$ cat src/rtl/pmem_arbiter.sv
`timescale 1ns/1ps
`default_nettype none
// +--------------------------------------------------------------------------+
// | pmem_arbiter: round-robin I$/D$ line arbiter and 4-beat pmem sequencer   |
// | Revision: 1.0                                                            |
// +--------------------------------------------------------------------------+
module pmem_arbiter #(
  parameter int LINE_BEATS = 4,
  parameter int BEAT_WIDTH = 64,
  parameter int ADDR_WIDTH = 32
) (
  input  logic                               clk,
  input  logic                               rst,
  input  logic                               i_read,
  input  logic [ADDR_WIDTH-1:0]              i_addr,
  output logic [LINE_BEATS*BEAT_WIDTH-1:0]   i_rdata,
  output logic                               i_resp,
  input  logic                               d_read,
  input  logic                               d_write,
  input  logic [ADDR_WIDTH-1:0]              d_addr,
  input  logic [LINE_BEATS*BEAT_WIDTH-1:0]   d_wdata,
  output logic [LINE_BEATS*BEAT_WIDTH-1:0]   d_rdata,
  output logic                               d_resp,
  output logic                               pmem_read,
  output logic                               pmem_write,
  output logic [ADDR_WIDTH-1:0]              pmem_addr,
  output logic [BEAT_WIDTH-1:0]              pmem_wdata,
  input  logic [BEAT_WIDTH-1:0]              pmem_rdata,
  input  logic                               pmem_resp
);

  localparam int c_line_w = LINE_BEATS * BEAT_WIDTH;
  localparam int c_cnt_w  = $clog2(LINE_BEATS);
  localparam int c_off_w  = $clog2(c_line_w / 8);
  localparam int c_idx_w  = $clog2(c_line_w);
  localparam logic [c_cnt_w-1:0]    c_last     = c_cnt_w'(LINE_BEATS - 1);
  localparam logic [ADDR_WIDTH-1:0] c_off_mask = ADDR_WIDTH'((64'd1 << c_off_w) - 64'd1);

  typedef enum logic [2:0] {
    S_IDLE = 3'd0,
    S_I_RD = 3'd1,
    S_D_RD = 3'd2,
    S_D_WR = 3'd3,
    S_RESP = 3'd4
  } state_t;

  state_t                  r_state;
  state_t                  w_next;
  logic [c_cnt_w-1:0]      r_cnt;
  logic                    r_last_grant;
  logic [ADDR_WIDTH-1:0]   r_addr;
  logic [c_line_w-1:0]     r_line;
  logic [c_line_w-1:0]     r_i_rdata;
  logic [c_line_w-1:0]     r_d_rdata;

  logic                    w_d_req;
  logic                    w_grant_data;
  logic [ADDR_WIDTH-1:0]   w_sel_addr;
  logic                    w_in_burst;
  logic                    w_is_read;
  logic                    w_last_beat;
  logic [c_idx_w-1:0]      w_base;
  logic [c_line_w-1:0]     w_line_upd;

  assign w_d_req     = d_read | d_write;
  assign w_in_burst  = (r_state == S_I_RD) || (r_state == S_D_RD) || (r_state == S_D_WR);
  assign w_is_read   = (r_state == S_I_RD) || (r_state == S_D_RD);
  assign w_last_beat = w_in_burst && pmem_resp && (r_cnt == c_last);
  assign w_base      = c_idx_w'(r_cnt) * c_idx_w'(BEAT_WIDTH);
  assign w_sel_addr  = w_grant_data ? d_addr : i_addr;

  // Data wins a tie unless it was the last one served; writeback beats fill.
  always_comb begin
    w_next       = r_state;
    w_grant_data = 1'b0;
    case (r_state)
      S_IDLE: begin
        if (w_d_req && (!i_read || !r_last_grant)) begin
          w_grant_data = 1'b1;
          w_next       = d_write ? S_D_WR : S_D_RD;
        end else if (i_read) begin
          w_next = S_I_RD;
        end
      end
      S_I_RD, S_D_RD, S_D_WR: begin
        if (w_last_beat) begin
          w_next = S_RESP;
        end
      end
      S_RESP:  w_next = S_IDLE;
      default: w_next = S_IDLE;
    endcase
  end

  always_comb begin
    w_line_upd = r_line;
    w_line_upd[w_base +: BEAT_WIDTH] = pmem_rdata;
  end

  always_ff @(posedge clk or negedge rst) begin
    if (!rst) begin
      r_state      <= S_IDLE;
      r_cnt        <= '0;
      r_last_grant <= 1'b0;
      r_addr       <= '0;
      r_line       <= '0;
      r_i_rdata    <= '0;
      r_d_rdata    <= '0;
    end else begin
      r_state <= w_next;
      if ((r_state == S_IDLE) && (w_next != S_IDLE)) begin
        r_cnt        <= '0;
        r_last_grant <= w_grant_data;
        r_addr       <= w_sel_addr & ~c_off_mask;
      end
      if (w_in_burst && pmem_resp) begin
        r_cnt <= r_cnt + c_cnt_w'(1);
        if (w_is_read) begin
          r_line <= w_line_upd;
        end
        // The final beat is merged directly so the line is complete in RESP.
        if (w_last_beat && (r_state == S_I_RD)) begin
          r_i_rdata <= w_line_upd;
        end
        if (w_last_beat && (r_state == S_D_RD)) begin
          r_d_rdata <= w_line_upd;
        end
      end
    end
  end

  assign pmem_read  = w_is_read;
  assign pmem_write = (r_state == S_D_WR);
  assign pmem_addr  = r_addr;
  assign pmem_wdata = (r_state == S_D_WR) ? d_wdata[w_base +: BEAT_WIDTH] : '0;
  assign i_resp     = (r_state == S_RESP) && !r_last_grant;
  assign d_resp     = (r_state == S_RESP) &&  r_last_grant;
  assign i_rdata    = r_i_rdata;
  assign d_rdata    = r_d_rdata;

endmodule
`default_nettype wire

$ cat config.mk
export PLATFORM = ihp-sg13g2
export DESIGN_NAME = pmem_arbiter
export DESIGN_NICKNAME = d
export VERILOG_FILES = /design/src/rtl/pmem_arbiter.sv
export SDC_FILE = /design/constraint.sdc
export NUM_CORES = 1
export LEC_CHECK = 0
export BUFFER_PORTS_ARGS = -buffer_cell sg13g2_buf_4
export CORE_MARGIN = 20
export CORE_UTILIZATION = 58
export DETAILED_ROUTE_END_ITERATION = 8
export HOLD_SLACK_MARGIN = 0.05
export PLACE_DENSITY_LB_ADDON = 0.2
export SYNTH_ARGS = -nofsm -noshare
export SYNTH_HDL_FRONTEND = slang
export SYNTH_SLANG_ARGS = --single-unit
$ cat constraint.sdc
create_clock -name clk -period 2.9 [get_ports clk]
set_clock_uncertainty 0.1 [all_clocks]
set_input_delay 0.58 -clock clk [delete_from_list [all_inputs] [get_ports clk]]
set_output_delay 0.58 -clock clk [all_outputs]
set_load 0.02 [all_outputs]
$ cat ihp-sg13g2_excerpts/config.mk
# Some lines of ihp-sg13g2/config.mk
# A value set with ?= is a default, which the design's own settings replace.
export DONT_USE_CELLS += \
sg13g2_lgcp_1 \
sg13g2_sighold \
sg13g2_slgcp_1 \
sg13g2_dfrbp_2
export IO_PLACER_V ?= Metal2
export IO_PLACER_H ?= Metal3
export CORE_MARGIN ?= 17.5
export PLACE_DENSITY ?= 0.65
export MIN_ROUTING_LAYER    ?= Metal2
export MAX_ROUTING_LAYER    ?= Metal5
$ cat ihp-sg13g2_excerpts/tech.lef
# Some lines of ihp-sg13g2/lef/sg13g2_tech.lef
LAYER Metal2
  TYPE ROUTING ;
  DIRECTION VERTICAL ;
  PITCH 0.48 ;
  WIDTH 0.20 ;
END Metal2
LAYER Metal3
  TYPE ROUTING ;
  DIRECTION HORIZONTAL ;
  PITCH 0.42 ;
  WIDTH 0.20 ;
END Metal3
LAYER Metal4
  TYPE ROUTING ;
  DIRECTION VERTICAL ;
  PITCH 0.48 ;
  WIDTH 0.20 ;
END Metal4
LAYER Metal5
  TYPE ROUTING ;
  DIRECTION HORIZONTAL ;
  PITCH 0.42 ;
  WIDTH 0.20 ;
END Metal5
# Some lines of ihp-sg13g2/lef/sg13g2_stdcell.lef
SITE CoreSite
  CLASS CORE ;
  SIZE 0.48 BY 3.78 ;
END CoreSite
$ cat ihp-sg13g2_excerpts/setRC.tcl
# Some lines of ihp-sg13g2/setRC.tcl
# kohm/um and pF/um, for estimates until the routed wires are extracted.
set_layer_rc -layer Metal2 -resistance 2.53519E-03 -capacitance 1.69121E-04
set_layer_rc -layer Metal3 -resistance 1.54329E-03 -capacitance 1.82832E-04
set_layer_rc -layer Metal4 -resistance 6.31424E-04 -capacitance 1.66454E-04
set_layer_rc -layer Metal5 -resistance 6.84051E-04 -capacitance 8.57431E-05
set_wire_rc -signal -resistance 2.07259E-03 -capacitance 1.73072E-04
set_wire_rc -clock -resistance 2.48603E-03 -capacitance 1.44812E-04
$ cat ihp-sg13g2_excerpts/cells.lib
/* Parts of the Liberty data used for synthesis and timing (excerpt, values as in the source).
   Cells: for some kinds of gate, the type with the most instances after synthesis of the first run.
   It also covers part of the worst setup path after layout of the first run. Delay tables are given
   for some arcs of that path, cut to the rows and columns near its slews and loads. Where several
   tables fit an arc's edges, the slowest sets its delay; tables that set no delay on this path are
   left out. Further tables are examples, with their first few index points only. Everything else is
   left out. */
/* ihp-sg13g2/lib/sg13g2_stdcell_typ_1p20V_25C.lib */
library (sg13g2_stdcell_typ_1p20V_25C) {
  delay_model : table_lookup;
  capacitive_load_unit (1,pf);
  leakage_power_unit : "1pW";
  time_unit : "1ns";
  voltage_unit : "1V";
  input_threshold_pct_fall : 50;
  input_threshold_pct_rise : 50;
  nom_temperature : 25;
  nom_voltage : 1.2;
  output_threshold_pct_fall : 50;
  output_threshold_pct_rise : 50;
  slew_lower_threshold_pct_fall : 20;
  slew_lower_threshold_pct_rise : 20;
  slew_upper_threshold_pct_fall : 80;
  slew_upper_threshold_pct_rise : 80;
  operating_conditions (sg13g2_stdcell_typ_1p20V_25C) {
    process : 1;
    temperature : 25;
    voltage : 1.2;
  }
  lu_table_template (TIMING_DELAY_7x7ds1) {
    variable_1 : input_net_transition;
    variable_2 : total_output_net_capacitance;
  }
  power_lut_template (passive_POWER_7x1ds1) {
    variable_1 : input_transition_time;
  }
  cell (sg13g2_buf_1) {
    area : 7.2576;
    cell_leakage_power : 110.317;
    pin (X) {
      direction : "output";
      function : "A";
      timing () {
        related_pin : "A";
        timing_sense : positive_unate;
        timing_type : combinational;
        cell_rise (TIMING_DELAY_7x7ds1) {
          index_1 ("0.0966, 0.174, 0.3294");
          index_2 ("0.0234, 0.039, 0.0648, 0.108");
          values ( \
            "0.149228, 0.192875, 0.26469, 0.385024", \
            "0.170779, 0.214343, 0.286279, 0.406452", \
            "0.202704, 0.246186, 0.317797, 0.437829" \
          );
        }
      }
    }
    pin (A) {
      direction : "input";
      capacitance : 0.00226339;
    }
  }
  cell (sg13g2_buf_4) {
    area : 14.5152;
    pin (X) {
      direction : "output";
      function : "A";
      timing () {
        related_pin : "A";
        timing_sense : positive_unate;
        timing_type : combinational;
        cell_rise (TIMING_DELAY_7x7ds1) {
          index_1 ("0.0186, 0.0966");
          index_2 ("0.001, 0.0936");
          values ( \
            "0.0708627, 0.146472", \
            "0.112562, 0.189354" \
          );
        }
      }
    }
    pin (A) {
      direction : "input";
      capacitance : 0.00370215;
    }
  }
  cell (sg13g2_dfrbpq_1) {
    area : 48.9888;
    cell_leakage_power : 510.516;
    pin (Q) {
      direction : "output";
      function : "IQ";
      timing () {
        related_pin : "CLK";
        timing_sense : non_unate;
        timing_type : rising_edge;
        cell_rise (TIMING_DELAY_7x7ds1) {
          index_1 ("0.0186, 0.0966");
          index_2 ("0.039, 0.0648");
          values ( \
            "0.264872, 0.336742", \
            "0.303134, 0.374646" \
          );
        }
      }
    }
    pin (CLK) {
      direction : "input";
      capacitance : 0.00276968;
      internal_power () {
        rise_power (passive_POWER_7x1ds1) {
          index_1 ("0.0186, 0.0966");
          values ( \
            "0.0110468, 0.0106605" \
          );
        }
      }
    }
    pin (D) {
      direction : "input";
      capacitance : 0.00141962;
    }
    pin (RESET_B) {
      direction : "input";
      capacitance : 0.00508666;
    }
    ff (IQ,IQN) {
      clear : "RESET_B'";
      clocked_on : "CLK";
      next_state : "D";
    }
  }
  cell (sg13g2_mux2_1) {
    area : 18.144;
    cell_leakage_power : 246.339;
    pin (X) {
      direction : "output";
      function : "(!S*A0)+(S*A1)";
    }
    pin (A0) {
      direction : "input";
      capacitance : 0.00278055;
    }
    pin (A1) {
      direction : "input";
      capacitance : 0.00288461;
    }
    pin (S) {
      direction : "input";
      capacitance : 0.00505031;
    }
  }
  cell (sg13g2_mux4_1) {
    area : 38.1024;
    pin (X) {
      direction : "output";
      function : "(A0*(!S0*!S1))+(A1*(S0*!S1))+(A2*(!S0*S1))+(A3*(S0*S1))";
      timing () {
        related_pin : "S0";
        timing_sense : positive_unate;
        timing_type : combinational;
        when : "(!A2 * A3 * S1)";
        cell_rise (TIMING_DELAY_7x7ds1) {
          index_1 ("0.3294, 0.6408");
          index_2 ("0.0234, 0.039");
          values ( \
            "0.317411, 0.362997", \
            "0.388551, 0.435374" \
          );
        }
      }
    }
    pin (A0) {
      direction : "input";
      capacitance : 0.0027824;
    }
    pin (A1) {
      direction : "input";
      capacitance : 0.00275974;
    }
    pin (A2) {
      direction : "input";
      capacitance : 0.00278105;
    }
    pin (A3) {
      direction : "input";
      capacitance : 0.00284281;
    }
    pin (S0) {
      direction : "input";
      capacitance : 0.00824878;
    }
    pin (S1) {
      direction : "input";
      capacitance : 0.00501805;
    }
  }
  cell (sg13g2_nor2b_1) {
    area : 9.072;
    cell_leakage_power : 130.258;
    pin (Y) {
      direction : "output";
      function : "!(A+!B_N)";
      timing () {
        related_pin : "B_N";
        timing_sense : positive_unate;
        timing_type : combinational;
        cell_rise (TIMING_DELAY_7x7ds1) {
          index_1 ("0.0966, 0.174");
          index_2 ("0.001, 0.0234, 0.039");
          values ( \
            "0.105429, 0.236985, 0.327056", \
            "0.126989, 0.258726, 0.348764" \
          );
        }
      }
    }
    pin (A) {
      direction : "input";
      capacitance : 0.00292348;
    }
    pin (B_N) {
      direction : "input";
      capacitance : 0.00226593;
    }
  }
}
# --- The excerpt's cells in the synthesized netlist of the first run ---
synth_cell_usage:
  columns: ["cell_type", "count", "total_area_um2"]
  rows:
  - ["mux2_1", 1024, 18579.5]
  - ["dfrbpq_1", 801, 39240.0]
  - ["buf_1", 97, 704.0]
  - ["mux4_1", 64, 2438.6]
  - ["nor2b_1", 64, 580.6]
  - ["buf_4", 45, 653.2]
  - ["other types (22)", 311, 4086.8]
  - ["all cells", 2406, 66282.6]

# --- Cell delays on the worst setup path of the routed design of the first run ---
# Extracted parasitics: loads include the wires, and delays are computed at the effective capacitance, not at the whole load.
layout_launch:
  kind: "reg2out"
  launch_clock_arrival_ns: 0.3504
layout_path_arcs:
  columns: ["cell_type", "pins", "edge_in_out", "input_wire_delay_ns", "in_slew_ns", "load_pF", "cell_delay_ns", "out_arrival_ns"]
  rows:
  - ["dfrbpq_1", "CLK to Q", "rise to rise", 0.0000, 0.0257, 0.0485, 0.2942, 0.6446]
  - ["buf_1", "A to X", "rise to rise", 0.0005, 0.2010, 0.0524, 0.2565, 0.9016]
  - ["buf_1", "A to X", "rise to rise", 0.0013, 0.2182, 0.0906, 0.3659, 1.2687]
  - ["mux4_1", "S0 to X", "rise to rise", 0.0018, 0.3714, 0.0294, 0.3442, 1.6148]
  - ["nor2b_1", "B_N to Y", "rise to rise", 0.0010, 0.1370, 0.0076, 0.1556, 1.7712]
  - ["buf_4", "A to X", "rise to rise", 0.0001, 0.0883, 0.0311, 0.1327, 1.9041]
layout_capture:
  t_arrival_ns: 1.9048
  required_ns: 2.2200
  setup_slack_ns: 0.3152

==> impl_metrics.json, run 1 <==
{
  "drive_gt1_share_pct": 31.8,
  "min_period_ns": 2.58,
  "cts_setup_buffers": 0,
  "rr_worst_depth": 7,
  "ys_seq_elements": 801,
  "tap_cells": 0,
  "die_area_mm2": 0.143,
  "antenna_found_initial": 1,
  "drt_pass1_iterations": 4,
  "fin_hold_ws_ns": 0.199,
  "dpl-instance-area_mm2": 0.0800,
  "drc_errors": 0,
  "final_area_mm2": 0.0859,
  "postLayoutSetupSlackWorst_ns": 0.315,
  "hold_buffers": 0,
  "synthCells": 2406,
  "final_net_count": 4051,
  "routed_wirelength_um": 184000,
  "r2r_start": "r_cnt[0]$_DFFE_PN0P_",
  "clock-sinks": 801,
  "wl_metal3_um": 88200,
  "grt_usage_pct": 16.3,
  "core-area_mm2": 0.112,
  "cp_common_cell": "buf_1",
  "root_buffer": "buf_16",
  "vias": 24500,
  "finalPower_mw": 48.9,
  "portBuffers": 986,
  "start_kind": "flop",
  "cts_tree": "done",
  "n_antenna_cell": 0,
  "regArea_mm2": 0.0392,
  "max_freq_mhz": 387,
  "p_per_area_mw_per_mm2": 570,
  "synth_seq_area_share_pct": 59.2,
  "numCtsBuffers": 118,
  "reg2reg_slack_ns": 0.77,
  "gp_congestion": 0.741,
  "violations": "fanout limit",
  "fillers": 3913,
  "yosys_warnings": 1,
  "multi_input_area_mm2": 0.0231,
  "path_max_fanout": 8,
  "fp-row-count": 88,
  "grt_max_degree": 17,
  "clkSlewWorstSetupHoldPaths_ns": 0.03,
  "grt_pass1_wl_um": 254000,
  "die_h_um": 378,
  "leakagePower_nw": 2560,
  "htree_num_levels": 4,
  "fin_setup_tns_ns": 0,
  "holdPathStages": 2,
  "hp-class": "flop to flop",
  "avgRoutedWirePerCell_um": 50.1,
  "initial_core_util_pct": 59.1,
  "crit_path_end_kind": "output port",
  "syn_avg_cell_area_um2": 27.5,
  "insertion_delay_ns": 0.35,
  "status": "complete, but fails checks",
  "critPathKind": "flop to output port",
  "path_cells": "buf_1, buf_1, mux4_1, nor2b_1, buf_4",
  "critPathMaxStageDelay_ns": 0.37,
  "hold_viol": 0,
  "ir_drop_mv": 9.06,
  "netlist_area_mm2": 0.0663,
  "rsz0062_at_grt": "no",
  "cts-resized-gates": 0,
  "antenna_left": 0,
  "metal4_length_um": 5090,
  "cp.required_ns": 2.22,
  "period_share_pct": 89.1,
  "slew_headroom_pct": 78.5,
  "slew_viol_final": 0,
  "crit_slowest_cell": "buf_1",
  "clockBufferDepth": 3,
  "layout_common_cells": "mux2_1, buf_4, dfrbpq_1",
  "preCtsSetupSlack_ns": 0.579,
  "max_cap_viol_count": 0,
  "min_from": "pmem_addr[26]$_DFFE_PN0P_",
  "grt_overflow": 0,
  "boundaryPins": 1002,
  "area_delta_synth_final_pct": 29.6,
  "finalSetupViolCount": 0,
  "hpwl_um": 154000,
  "post_drt_via_cell_ratio": 6.67,
  "initialDrtViolationCount": 1289,
  "die_w_um": 378,
  "worstReg2RegEnd": "i_rdata[128]$_DFFE_PN0P_",
  "synth.distinct_cells": 28,
  "tightest_slew_ns": 0.539,
  "crit_arrival_ns": 1.90,
  "grt_pass1_vias": 26800,
  "drv_fanout": 1,
  "wl_metal2_um": 88500,
  "min_to": "pmem_addr[26]$_DFFE_PN0P_",
  "synthFlopType": "dfrbpq_1",
  "final_common_cell": "mux2_1"
}
## cell families after synthesis
family	after synthesis	synth area share (%)
simple gates	102	1.40
other cells	1	0.0109
buf+inv	297	5.99
compound gates	116	1.67
flops	801	59.2
mux	1088	31.7
xor+xnor	1	0.0219
## sequential cells by signal, summed over array words and instances, names as in the netlist
register	count
d_rdata	256
i_rdata	256
pmem_addr	27
r_cnt	2
r_last_grant	1
r_line	256
r_state	3
## per-stage QoR
stage | utilization (%) | cells
after floorplan | - | 2410
after global placement | 71.3 | 3541
after detailed placement | 71.3 | 3541
after CTS | 76.5 | 3672
after global routing | 76.5 | 3672
final | 76.5 | 3672
## synth_stat cells (all sizes together), types with 5 or more instances
cell type | n | share of area [%]
nor2 | 10 | 0.11
nand2 | 8 | 0.093
o21ai | 29 | 0.40
buf | 239 | 5.5
inv | 58 | 0.48
mux4 | 64 | 3.7
a22oi | 28 | 0.46
dfrbpq | 801 | 59
mux2 | 1024 | 28
nand2b | 5 | 0.068
a21oi | 57 | 0.78
nor2b | 64 | 0.88
## worst max-delay path, delay by kind of cell (launching register included)
family	cells	cell delay [ns]
multiplexers	1	0.34
flip-flops	1	0.29
buffers and inverters	3	0.76
AND/OR/NAND/NOR	1	0.16
## layer usage
metal   part of all wire [%]  GRT usage [%]  up-vias
Metal5                   1.2          0.704        -
Metal4                   2.8          0.647       65
Metal3                    48           28.2      548
Metal2                    48           36.3    12100
Metal1                     -              -    11800
## worst max-delay path by stage
stage | startpoint | to | slack, ns | cells after the start
detailed placement | pmem_resp | i_rdata[239]$_DFFE_PN0P_ | 0.58 | 7
CTS | r_cnt[0]$_DFFE_PN0P_ | pmem_wdata[1] | 0.31 | 5
finish | r_cnt[0]$_DFFE_PN0P_ | pmem_wdata[1] | 0.32 | 5
floorplan | r_cnt[0]$_DFFE_PN0P_ | pmem_wdata[14] | 1.20 | 4
global route | r_cnt[0]$_DFFE_PN0P_ | pmem_wdata[1] | 0.21 | 5
global placement | pmem_resp | i_rdata[238]$_DFFE_PN0P_ | 0.61 | 7
## report_power, final
| group | switching, mW | total [mW] | internal (mW) |
|---|---|---|---|
| clock network | 3.26 | 9.76 | 6.50 |
| registers | 2.01 | 23.4 | 21.4 |
| logic | 7.39 | 15.8 | 8.41 |
## area by class of cell
type	count	area share [%]
timing repair buffer	1370	20.2
tie	5	0.0422
clock inverter	1	0.00634
inverter	58	0.368
sequential	801	45.7
multi-input combinational	1307	26.9
clock buffer	130	6.87
Note: power is estimated with default switching activity, not from simulation.
==> inputs of run 2 (changes only) <==
--- a/config.mk
+++ b/config.mk
@@ -5,9 +5,9 @@
 export SDC_FILE = /design/constraint.sdc
 export NUM_CORES = 1
 export LEC_CHECK = 0
-export BUFFER_PORTS_ARGS = -buffer_cell sg13g2_buf_4
+export BUFFER_PORTS_ARGS = -buffer_cell sg13g2_buf_2
 export CORE_MARGIN = 20
-export CORE_UTILIZATION = 58
+export CORE_UTILIZATION = 49
 export DETAILED_ROUTE_END_ITERATION = 8
 export HOLD_SLACK_MARGIN = 0.05
 export PLACE_DENSITY_LB_ADDON = 0.2
==> constraint.sdc (replaced) <==
create_clock -name clk -period 2.2 [get_ports clk]
set_clock_uncertainty 0.1 [all_clocks]
set_input_delay 0.44 -clock clk [delete_from_list [all_inputs] [get_ports clk]]
set_output_delay 0.44 -clock clk [all_outputs]
set_load 0.02 [all_outputs]
==> impl_metrics.json, run 2 (synthesis gave the netlist of run 1 again) <==
{
  "crit_arrival_ns": 1.56,
  "post_drt_via_cell_ratio": 6.62,
  "hold_viol": 0,
  "fillers": 6103,
  "reg2reg_slack_ns": 0.37,
  "cts_tree": "done",
  "crit_slowest_cell": "mux4_1",
  "avgRoutedWirePerCell_um": 47.8,
  "slew_viol_final": 0,
  "violations": "fanout limit",
  "hp-class": "input pin to flop",
  "p_per_area_mw_per_mm2": 763,
  "die_h_um": 408,
  "path_max_fanout": 8,
  "initialDrtViolationCount": 1160,
  "rr_worst_depth": 6,
  "wl_metal2_um": 84600,
  "vias": 24700,
  "fin_util_pct": 61.2,
  "grt_pass1_wl_um": 247000,
  "drive_gt1_share_pct": 33.2,
  "clockBufferDepth": 3,
  "layout_common_cells": "buf_2, mux2_1, dfrbpq_1",
  "cp.required_ns": 1.66,
  "drc_errors": 0,
  "final_area_mm2": 0.0815,
  "gp_congestion": 0.780,
  "metal4_length_um": 4360,
  "antenna_found_initial": 2,
  "antenna_left": 0,
  "fp-row-count": 96,
  "initial_core_util_pct": 49.7,
  "r2r_start": "r_cnt[1]$_DFFE_PN0P_",
  "routed_wirelength_um": 178000,
  "area_delta_synth_final_pct": 23.0,
  "root_buffer": "buf_16",
  "final_net_count": 4105,
  "max_freq_mhz": 476,
  "drv_fanout": 1,
  "max_cap_viol_count": 0,
  "tap_cells": 0,
  "min_period_ns": 2.10,
  "leakagePower_nw": 3970,
  "cp_common_cell": "buf_4",
  "portBuffers": 986,
  "fin_setup_tns_ns": 0,
  "hpwl_um": 148000,
  "holdPathStages": 3,
  "finalSetupViolCount": 0,
  "top_layer": "Metal5",
  "crit_path_end_kind": "output port",
  "clkSlewWorstSetupHoldPaths_ns": 0.03,
  "critPathKind": "flop to output port",
  "die_w_um": 408,
  "critPathMaxStageDelay_ns": 0.32,
  "slew_headroom_pct": 81.1,
  "grt_overflow": 0,
  "tightest_slew_ns": 0.474,
  "min_to": "pmem_addr[16]$_DFFE_PN0P_",
  "ir_drop_mv": 24.2,
  "wl_metal3_um": 87600,
  "period_share_pct": 95.6,
  "grt_usage_pct": 13.5,
  "clock-sinks": 801,
  "path_cells": "buf_8, buf_4, buf_4, mux4_1, nor2b_1, buf_2",
  "status": "complete, but fails checks",
  "worstReg2RegEnd": "r_line[160]$_DFFE_PN0P_",
  "grt_pass1_vias": 27300,
  "numCtsBuffers": 118,
  "drt_pass1_iterations": 5,
  "start_kind": "flop",
  "rsz0062_at_grt": "no",
  "htree_num_levels": 4,
  "boundaryPins": 1002,
  "die_area_mm2": 0.166,
  "dpl-instance-area_mm2": 0.0752,
  "core-area_mm2": 0.133,
  "min_from": "d_addr[16]",
  "final_common_cell": "buf_2",
  "grt_max_degree": 17,
  "insertion_delay_ns": 0.38
}
==> run 2: changes by cell type in the layout (fill, tap and decap cells not counted), sizes merged <==
cell / before / now
antennanp: 0 / 2
buf: 1500 / 1535
dlygate4sd3: 0 / 19
==> run 2: area by class of cell <==
cell class                 count  area, um^2  share of cell area, %
timing repair buffer        1424       12900                   15.9
tie                            5        36.3                 0.0445
sequential                   801       39200                   48.1
inverter                      58         316                  0.387
multi-input combinational   1307       23100                   28.3
clock buffer                 130        5900                   7.23
clock inverter                 1        5.44                0.00668
antenna                        2        10.9                 0.0134
==> run 2: through the flow <==
step | total power, mW | std cells | hold WS (ns) | setup WS, ns
3_3_place_gp | 48.9 | 3572 | 0.187 | 0.288
5_1_grt | 64.3 | 3728 | 0.0518 | 0.00112
2_1_floorplan | 41.9 | 2410 | 0.197 | 0.641
3_5_place_dp | 49.3 | 3574 | 0.194 | 0.243
4_1_cts | 62.2 | 3705 | 0.0956 | 0.00187
6_report | 62.2 | 3728 | 0.188 | 0.0978
==> run 2: critical path, delay by kind of cell, from the launching register on <==
kind / cells / cell delay [ns]
buffers and inverters: 4 / 0.57
muxes: 1 / 0.32
DFF: 1 / 0.24
and+or+nand+nor: 1 / 0.10
==> run 2: how the worst max path moves through the flow <==
stage	start	endpoint	cells past startpoint
2_1_floorplan	r_cnt[0]$_DFFE_PN0P_	pmem_wdata[14]	4
3_3_place_gp	r_cnt[1]$_DFFE_PN0P_	r_line[158]$_DFFE_PN0P_	6
3_5_place_dp	pmem_resp	i_rdata[230]$_DFFE_PN0P_	8
4_1_cts	r_cnt[1]$_DFFE_PN0P_	pmem_wdata[61]	5
5_1_grt	r_cnt[0]$_DFFE_PN0P_	pmem_wdata[44]	6
6_report	r_cnt[0]$_DFFE_PN0P_	pmem_wdata[37]	6
==> run 2: power breakdown <==
part | internal, mW | switching [mW]
clock | 8.56 | 4.30
combinational | 9.38 | 9.29
sequential | 28.2 | 2.50
==> run 2: routing by layer <==
layer / vias up / global-route usage, %
Metal5: - / 0.423
Metal4: 53 / 0.507
Metal3: 569 / 23.9
Metal2: 12200 / 29.4
Metal1: 11900 / -
==> run 2: repair_timing <==
action,CTS,global route
endpoints found under the hold margin,0,58
setup buffers,0,2
hold buffers,0,19
pin swaps,0,1
endpoints found under the setup margin,4,27
gates resized for setup,4,9
==> inputs of run 3 (changes only) <==
==> constraint.sdc (replaced) <==
create_clock -name clk -period 1.79 [get_ports clk]
set_clock_uncertainty 0.1 [all_clocks]
set_input_delay 0.358 -clock clk [delete_from_list [all_inputs] [get_ports clk]]
set_output_delay 0.358 -clock clk [all_outputs]
set_load 0.02 [all_outputs]
==> impl_metrics.json, run 3 (synthesis gave the netlist of run 1 again) <==
{
  "drc_errors": 0,
  "grt_max_degree": 17,
  "antenna_found_initial": 2,
  "numCtsBuffers": 118,
  "drv_fanout": 1,
  "final_net_count": 4163,
  "crit_slowest_cell": "mux4_1",
  "core-area_mm2": 0.133,
  "post_drt_via_cell_ratio": 6.50,
  "vias": 24600,
  "fin_setup_tns_ns": -0.0770,
  "tightest_slew_ns": 0.419,
  "preCtsSetupSlack_ns": 0.117,
  "boundaryPins": 1002,
  "root_buffer": "buf_16",
  "fp-row-count": 96,
  "ir_drop_mv": 10.1,
  "avgRoutedWirePerCell_um": 47.2,
  "slew_headroom_pct": 83.3,
  "path_buf_inv": 4,
  "critPathKind": "flop to output port",
  "leakagePower_nw": 3930,
  "tap_cells": 0,
  "slew_viol_final": 0,
  "critPathTopFamily": "buffers and inverters",
  "start_kind": "flop",
  "drt_pass1_iterations": 5,
  "max_freq_mhz": 549,
  "routed_wirelength_um": 179000,
  "rsz0062_at_grt": "yes",
  "finalSetupViolCount": 5,
  "clockBufferDepth": 3,
  "grt_pass1_wl_um": 248000,
  "clock-sinks": 801,
  "finalPower_mw": 77.7,
  "layout_common_cells": "buf_2, mux2_1, dfrbpq_1",
  "hpwl_um": 148000,
  "status": "complete, but fails checks",
  "min_period_ns": 1.82,
  "die_h_um": 408,
  "cp.required_ns": 1.33,
  "gp_congestion": 0.764,
  "cts_tree": "done",
  "violations": "fanout limit, setup timing",
  "initialDrtViolationCount": 1241,
  "reg2reg_slack_ns": 0.12,
  "htree_num_levels": 4,
  "path_max_fanout": 8,
  "final_cells": 3786,
  "final_common_cell": "buf_2",
  "critPathMaxStageDelay_ns": 0.30,
  "drive_gt1_share_pct": 34.9,
  "grt_usage_pct": 13.5,
  "insertion_delay_ns": 0.35,
  "fin_hold_ws_ns": 0.118,
  "crit_arrival_ns": 1.36,
  "die_w_um": 408,
  "grt_pass1_vias": 27400,
  "postLayoutSetupSlackWorst_ns": -0.0299,
  "hp-class": "input pin to flop",
  "grt_overflow": 0,
  "period_share_pct": 102,
  "placed_cells": 3598,
  "antenna_left": 0,
  "initial_core_util_pct": 49.7,
  "die_area_mm2": 0.166,
  "p_per_area_mw_per_mm2": 933,
  "area_delta_synth_final_pct": 25.6,
  "portBuffers": 986,
  "crit_path_end_kind": "output port",
  "path_cells": "buf_8, buf_16, buf_16, mux4_1, nor2b_2, buf_8",
  "max_cap_viol_count": 0,
  "clkSlewWorstSetupHoldPaths_ns": 0.03,
  "hold_viol": 0
}
## run 3: cell types whose count changed in the layout (fill, tap and decap cells not counted), sizes merged
cell	change
buf	+27
dlygate4sd3	+31
## run 3: final cells by class
| type | count | area [um^2] |
|---|---|---|
| Fill cell | 5926 | 50000 |
| Sequential cell | 801 | 39200 |
| Multi-Input combinational cell | 1307 | 23200 |
| Timing Repair Buffer | 1482 | 14500 |
| Clock buffer | 130 | 5900 |
| Inverter | 58 | 316 |
| Tie cell | 5 | 36.3 |
| Antenna cell | 2 | 10.9 |
| Clock inverter | 1 | 5.44 |
## run 3: report_power, final
part           switching [mW]  internal, mW
Combinational            11.7          12.4
Sequential               3.07          34.6
Clock                    5.31          10.5
## run 3: per-stage QoR
step | cell area, um^2 | utilization, %
finish | 83200 | 62.5
global route | 83200 | 62.5
CTS | 82500 | 61.9
detailed placement | 75700 | 56.8
global placement | 75700 | 56.8
floorplan | 66300 | -
## run 3: worst min-delay path, stage by stage
cell and delay (ns):
buf_2 0.06, o21ai_1 0.04, a22oi_1 0.06
## run 3: timing repair
action                                 4_1_cts  5_1_grt
endpoints found under the hold margin       15      109
setup buffers                                4        2
setup endpoints to repair                   63       51
cloned                                       0        0
pin swaps                                    0        1
resized for setup                           86       31
hold buffers                                15       35
## run 3: path summary, 6_finish.rpt
check | endpoint | cells after the start | from
worst max-delay path | pmem_wdata[34] | 6 | r_cnt[0]$_DFFE_PN0P_
worst min-delay path | pmem_addr[27]$_DFFE_PN0P_ | 3 | d_addr[27]
worst max register to register | i_rdata[244]$_DFFE_PN0P_ | 8 | r_cnt[0]$_DFFE_PN0P_
worst min register to register | pmem_addr[28]$_DFFE_PN0P_ | 2 | pmem_addr[28]$_DFFE_PN0P_
max in group asynchronous | r_line[38]$_DFFE_PN0P_ | 5 | rst
min in group asynchronous | d_rdata[71]$_DFFE_PN0P_ | 3 | rst
## run 3: per-layer routing
| layer | share of wire, % | vias to the layer above | track usage [%] | wire [um] |
|---|---|---|---|---|
| Metal4 | 2.3 | 32 | 0.522 | 4040 |
| Metal1 | - | 12000 | - | - |
| Metal2 | 48 | 12100 | 29.4 | 85600 |
| Metal3 | 49 | 476 | 24.2 | 88200 |
| Metal5 | 0.56 | - | 0.264 | 1010 |
